File: src/rtl/fir_out_requant.sv
`default_nettype none
// fir_out_requant: round-half-up + saturate a wide FIR output to OUT_W bits, then buffer it in a FIFO behind a valid/ready stream.
// Optional build macro FIR_REQUANT_SATCNT_EN adds a 16-bit saturating count of clamped samples.
module fir_out_requant #(
  parameter int IN_W       = 32,
  parameter int OUT_W      = 16,
  parameter int SHIFT      = 15,
  parameter int FIFO_DEPTH = 8
) (
  input  logic                          CLK,
  input  logic                          reset,
  input  logic [IN_W-1:0]               data_in,
  input  logic                          in_valid,
  output logic [OUT_W-1:0]              data_out,
  output logic                          out_valid,
  input  logic                          out_ready,
  output logic                          sat_flag,
  output logic                          drop_flag,
`ifdef FIR_REQUANT_SATCNT_EN
  output logic [15:0]                   sat_count,
`endif
  output logic [$clog2(FIFO_DEPTH):0]   fifo_level
);

  localparam int AW = $clog2(FIFO_DEPTH);
  localparam int LW = AW + 1;
  localparam int SW = IN_W + 1;

  localparam logic signed [SW-1:0] HALF   = $signed({{(SW-1){1'b0}}, 1'b1} << (SHIFT - 1));
  localparam logic signed [SW-1:0] SAT_HI = $signed({{(IN_W-OUT_W+2){1'b0}}, {(OUT_W-1){1'b1}}});
  localparam logic signed [SW-1:0] SAT_LO = $signed({{(IN_W-OUT_W+2){1'b1}}, {(OUT_W-1){1'b0}}});
  localparam logic [LW-1:0]        FULL_LEVEL = LW'(FIFO_DEPTH);

  if (SHIFT < 1 || SHIFT > IN_W - OUT_W + 1) begin : g_bad_shift
    $error("fir_out_requant: SHIFT out of range");
  end
  if (FIFO_DEPTH < 4 || (FIFO_DEPTH & (FIFO_DEPTH - 1)) != 0) begin : g_bad_depth
    $error("fir_out_requant: FIFO_DEPTH must be a power of two >= 4");
  end

  // ---------------- stage 1: round half up, drop SHIFT fraction bits
  logic signed [SW-1:0] ext;
  logic signed [SW-1:0] rounded;
  logic signed [SW-1:0] s1;
  logic                 v1;

  assign ext     = $signed({data_in[IN_W-1], data_in});
  assign rounded = ext + HALF;

  always_ff @(posedge CLK) begin
    if (!reset) begin
      v1 <= 1'b0;
      s1 <= '0;
    end else begin
      v1 <= in_valid;
      if (in_valid) begin
        s1 <= rounded >>> SHIFT;
      end
    end
  end

  // ---------------- stage 2: clamp on the full-width shifted value
  logic                 over_hi;
  logic                 over_lo;
  logic                 clamp;
  logic [OUT_W-1:0]     clamped;
  logic [OUT_W-1:0]     q2;
  logic                 v2;

  always_comb begin
    over_hi = (s1 > SAT_HI);
    over_lo = (s1 < SAT_LO);
    clamp   = over_hi || over_lo;
    if (over_hi) begin
      clamped = SAT_HI[OUT_W-1:0];
    end else if (over_lo) begin
      clamped = SAT_LO[OUT_W-1:0];
    end else begin
      clamped = s1[OUT_W-1:0];
    end
  end

  always_ff @(posedge CLK) begin
    if (!reset) begin
      v2       <= 1'b0;
      q2       <= '0;
      sat_flag <= 1'b0;
    end else begin
      v2 <= v1;
      if (v1) begin
        q2 <= clamped;
      end
      if (v1 && clamp) begin
        sat_flag <= 1'b1;
      end
    end
  end

`ifdef FIR_REQUANT_SATCNT_EN
  always_ff @(posedge CLK) begin
    if (!reset) begin
      sat_count <= '0;
    end else if (v1 && clamp && sat_count != 16'hFFFF) begin
      sat_count <= sat_count + 16'd1;
    end
  end
`endif

  // ---------------- output FIFO with registered head
  logic [OUT_W-1:0] mem [FIFO_DEPTH];
  logic [AW-1:0]    wr_ptr;
  logic [AW-1:0]    rd_ptr;
  logic [AW-1:0]    rd_next;
  logic [LW-1:0]    held_cnt;
  logic [LW-1:0]    level_next;
  logic             pop;
  logic             full;
  logic             push;
  logic             drop;

  always_comb begin
    pop        = out_valid && out_ready;
    full       = (fifo_level == FULL_LEVEL);
    push       = v2 && (!full || pop);
    drop       = v2 && full && !pop;
    rd_next    = pop ? rd_ptr + AW'(1) : rd_ptr;
    held_cnt   = pop ? fifo_level - LW'(1) : fifo_level;
    level_next = push ? held_cnt + LW'(1) : held_cnt;
  end

  always_ff @(posedge CLK) begin
    if (push) begin
      mem[wr_ptr] <= q2;
    end
  end

  // The head is presented only from entries already stored before this edge,
  // so a freshly written sample never falls straight through to data_out.
  always_ff @(posedge CLK) begin
    if (!reset) begin
      wr_ptr     <= '0;
      rd_ptr     <= '0;
      fifo_level <= '0;
      out_valid  <= 1'b0;
      data_out   <= '0;
      drop_flag  <= 1'b0;
    end else begin
      rd_ptr     <= rd_next;
      fifo_level <= level_next;
      out_valid  <= (held_cnt != '0);
      if (push) begin
        wr_ptr <= wr_ptr + AW'(1);
      end
      if (held_cnt != '0) begin
        data_out <= mem[rd_next];
      end
      if (drop) begin
        drop_flag <= 1'b1;
      end
    end
  end

endmodule
`default_nettype wire

File: config.mk
export PLATFORM = asap7
export DESIGN_NAME = fir_out_requant
export DESIGN_NICKNAME = d
export VERILOG_FILES = /design/src/rtl/fir_out_requant.sv
export SDC_FILE = /design/constraint.sdc
export NUM_CORES = 1
export LEC_CHECK = 0
export BUFFER_PORTS_ARGS = -buffer_cell BUFx2_ASAP7_75t_R
export CORE_UTILIZATION = 60
export CORNER = TC
export CTS_BUF_LIST = BUFx8_ASAP7_75t_R
export DETAILED_ROUTE_END_ITERATION = 16
export GPL_TIMING_DRIVEN = 0
export PLACE_DENSITY = 0.89
export SLEW_MARGIN = 5
export SYNTH_ARGS = -nofsm -noshare
export SYNTH_HDL_FRONTEND = slang
export SYNTH_SLANG_ARGS = --single-unit
File: constraint.sdc
# times in ps, capacitances in fF
create_clock -name CLK -period 540 [get_ports CLK]
set_clock_uncertainty 5 [all_clocks]
set_input_delay 81 -clock CLK [delete_from_list [all_inputs] [get_ports CLK]]
set_output_delay 81 -clock CLK [all_outputs]
set_load 5 [all_outputs]
After elaboration in Yosys (flattened, before gate mapping)
Memories as Yosys holds them, arrays and structs flattened. A register that Yosys moved wholly into a read port is not among the register bits.
Index checks and enable logic that the tools add are counted.
Storage, ports and cells
  bits in registers: 49
  latch bits: 0
  memory bits (writable): 128
  bits in read-only memories: 0
  bits of input ports: 36
  output and inout port bits: 23
  word-level logic and storage cells: 37
  memories: 1
Memory list
  mem: depth 8, width 16, rd ports 1, clocked after memory_dff 1, wr ports 1, RTL line 110  | logic [OUT_W-1:0] mem [FIFO_DEPTH];
Operators by class
  add/sub/neg operators: 5
  $mul: 0
  div/mod/pow operators: 0
  $lt $le $gt $ge: 2
  equal/unequal tests: 1
  shift operators: 0
  muxes and demuxes: 7
  bitwise logic cells: 0
  reductions and logical operators: 11
Operators by type and width (number)
  adder 32 x 16 -> 33 bit, second input constant: 1
  2-to-1 mux 16 bit: 2
  > comparator 18 x 16 -> 1 bit, second input constant: 1
  less-than comparator 18 x 16 -> 1 bit, second input constant: 1
  2-to-1 mux 4 bit: 2
  adder 3 x 1 -> 3 bit, second input constant: 2
  logical AND 1 bit: 5
  adder 4 x 1 -> 4 bit, second input constant: 1
  equality test 4 bit, second input constant: 1
  nonzero test 4 bit: 1
  subtractor 4 x 1 -> 4 bit, second input constant: 1
  zero test 1 bit: 3
  2-to-1 mux 3 bit: 1
  logical OR 1 bit: 2
  2-to-1 mux 1 bit: 2

Logic depth before layout (Yosys ltp)
  word-level depth: 6
  mapped depth: 8
  depth with buffers taken out: 6

Least setup slack after synthesis
No wires, ideal clock.
  path type: input to register
  start point: input port out_ready
  end point: register data_out[8], read port of mem
  setup time: 21.4 ps
  arrival time: 279.7 ps
  required time: 513.6 ps
  path slack: 233.9 ps
  stages: 8
  buffers on the path: 3
  cell sequence: BUFx6f INVx3 OR4x1 BUFx3 BUFx3 AO221x1 OA211x2 AOI211x1
On the way
  word-level cells in the longest chain between the ends: 3
  elaborated cells between the ends (all ways): 4
  those cells by class: mux: 2; reduce/logical: 2
RTL lines
  start, declared: RTL line 16  | input logic out_ready,
  logical AND 1 bit (*): RTL line 122  | pop = out_valid && out_ready;
  2-to-1 mux 4 bit: RTL line 127  | held_cnt = pop ? fifo_level - LW'(1) : fifo_level;
  nonzero test 4 bit: RTL line 154  | if (held_cnt != '0) begin
  end, declared: RTL line 14  | output logic [OUT_W-1:0] data_out,
Every way passes the cells marked *; elsewhere a longest branch is shown, timed or not.
A chain may end at the register's enable or synchronous reset.

Final worst setup path
  start point: register out_valid
  end point: output port out_valid
RTL lines
  start, declared: RTL line 15  | output logic out_valid,
  start signal, assigned: RTL line 150  | out_valid <= (held_cnt != '0);
No word-level cell between the ends.

==> out/results.tsv <==
stage	metric	value	unit
global_routing	grt total ovfl	0	
critical_path	CP max FO	10	
finish	nets@finish	1171	
sta	Slew headroom	0.739	
placement	placed inst area	150	sq um
sta	final setup fails	0	
pwr	overall power	1.17	mW
cts	clock buffer depth	2	
sta	Final Hold Violating Endpoints	0	
finish	final instance area	155	sq um
cts	Worst-Skew Late Latency	65	ps
cts	number of H-tree levels	4	
global_routing	Total GRT Usage	0.119	
die	chip width	17.5	um
sta	Slew Viols, Final	0	
routing	drt drc	0	
cts	clock sink total	193	
finish	Area growth, synth to finish	7.40	%
logic_synthesis	Mapped Cells	1074	
routing	First-pass DRT Iterations	4	
finish	diode count	0	
sta	setup TNS	0	ps
die	DIE AREA	306	sq um
die	die height	17.5	um
pwr	PwrDens	7570	nW/um^2
logic_synthesis	synth unique cells	39	
finish	Util after Layout	0.651	
logic_synthesis	synth cell count leaders	193 x DFFHQNx1, 183 x AND2x2, 133 x AOI21x1	
cts	CTS tree	done	
cts	Post-CTS Hold Buffers	0	
outcome	status	finished, final reports clean	
die	I/O pins	59	
flow_run	Max-cap violations	0	
placement	RePlAce Congestion	0.602	
sta	period utilization	0.624	
pwr	peak supply drop	2590	uV
cts	Root Driver	BUFx8	
sta	Fin Hold WS	40.7	ps
logic_synthesis	Synth async-reset ratio	0	
critical_path	crit path kind	flop to primary output	
logic_synthesis	ranking of synthesized cells by area	DFFHQNx1 39%, AND2x2 11%, AOI21x1 11%	
logic_synthesis	post-synth top area cell	DFFHQNx1	
die	Cell Rows	57	
cts	Worst-path clk slew	21	ps
critical_path	Crit. End Element	primary output	
logic_synthesis	synthesized area per cell	0.134	sq um
routing	Final ANT Viol Nets	0	
die	CORE AREA	238	sq um
logic_synthesis	Syn Nets	1110	
logic_synthesis	Primary FF master, synth	DFFHQNx1	
routing	drt total wl	2.98	mm
die	Starting Density	0.606	
routing	Vias per Instance	7.92	
cts	post_cts resized	0	
sta	unrepaired setup endpoints after global routing	no	
sta	Tightest Pin Transition	83.4	ps
critical_path	CP required	454	ps
global_routing	largest net degree at the start of global routing	17	
global_routing	vias in the first global route	9109	
cts	setup bufs post-CTS	0	
sta	max frequency	2970	MHz
worst_hold_path	Hold/Removal Path Class	input pin to flop	
logic_synthesis	most frequent cell after synthesis	DFFHQNx1	
critical_path	Worst setup SP type	flop	
pwr	Pleak	157	nW
routing	Iter 0 DRT Violations	217	
finish	share of cells above drive strength 1	0.415	
global_routing	first-pass GRT wire length	4.63	mm
critical_path	crit path DAT	251	ps
logic_synthesis	FF+latch count, synth	193	
routing	via count	9983	
placement	post-DP HPWL	2.31	mm
sta	Final min period	337	ps
logic_synthesis	yosys warns	1	
routing	Avg WL per Cell	2.36	um
placement	port bufs	42	
logic_synthesis	top-area cell type share of the netlist area	0.391	
logic_synthesis	sequential fraction of the synthesis area	0.391	
cts	total CTS buffers	17	
logic_synthesis	Post-Syn Area	144	sq um
==> cell usage in the layout, fill, tap and decap left out, drive strengths merged <==
cell,n
INV,51
AOI211,11
OA211,32
AND5,5
OA22,1
OR3,15
AO22,11
AND3,59
OR2,27
OA21,33
AO31,1
XNOR2,17
AND4,20
BUF,155
AOI221,6
AO32,6
OR5,1
OR4,13
AO21,73
AOI22,1
NOR2,9
OAI22,1
DFFHQN,193
NAND2,33
AO211,1
NOR3,2
AO221,30
OAI21,16
AND2,183
XOR2,7
AOI21,133
==> sequential cells by signal, indices dropped and copies added (netlist names) <==
signal      flops
mem           128
s1             18
data_out       16
q2             16
fifo_level      4
rd_ptr          3
wr_ptr          3
drop_flag       1
out_valid       1
sat_flag        1
v1              1
v2              1
==> report_power, final <==
group | total, mW | switching (mW) | leakage [nW] | internal [mW]
sequential | 0.553 | 0.0419 | 42.3 | 0.511
combinational | 0.338 | 0.184 | 109 | 0.154
clock | 0.281 | 0.148 | 5.62 | 0.133
==> cells by family (layout without fill, tap and decap cells) <==
kind of cell	count (synthesis)	in the layout	synth area share
compound gates	356	356	0.288
xor+xnor	24	24	0.0267
buf+inv	134	206	0.0633
flops	193	193	0.391
simple gates	367	367	0.232
==> metrics by stage <==
step                cells  setup WS (ps)
global placement     1230            207
detailed placement   1230            204
CTS                  1260            205
finish               1260            203
floorplan            1074            234
global route         1260            195
==> final cells by class <==
cell class | count | area [sq um]
Multi-Input combinational cell | 747 | 78.7
Clock inverter | 10 | 0.773
Inverter | 41 | 1.87
Sequential cell | 193 | 56.3
Buffer | 93 | 7.25
Tap cell | 114 | 3.32
Clock buffer | 20 | 3.50
Timing Repair Buffer | 42 | 3.06
Fill cell | 1152 | 83.0
==> path summary, 6_finish.rpt <==
kind / start / endpoint / slack, ps / depth (start not counted)
worst min-delay path: data_in[31] / s1[16] / 41 / 3
worst max-delay path: out_valid / out_valid / 203 / 3
worst min register to register: mem[2][5] / mem[2][5] / 47 / 1
worst max register to register: out_valid / mem[4][8] / 205 / 7
==> worst max-delay path: stages, from the launching register on <==
cell	delay, ps
DFFHQNx1	73
INVx2	32
BUFx2	41
BUFx2	36
==> routing by layer <==
layer / global-route usage / routed length (um) / up-vias
M7: 0 / 0 / -
M6: 0 / 0 / 0
M5: 0.0204 / 46 / 0
M4: 0.0234 / 345 / 54
M3: 0.263 / 1560 / 630
M2: 0.267 / 1030 / 5423
M1: - / - / 3876
(Power assumes the default switching activity.)
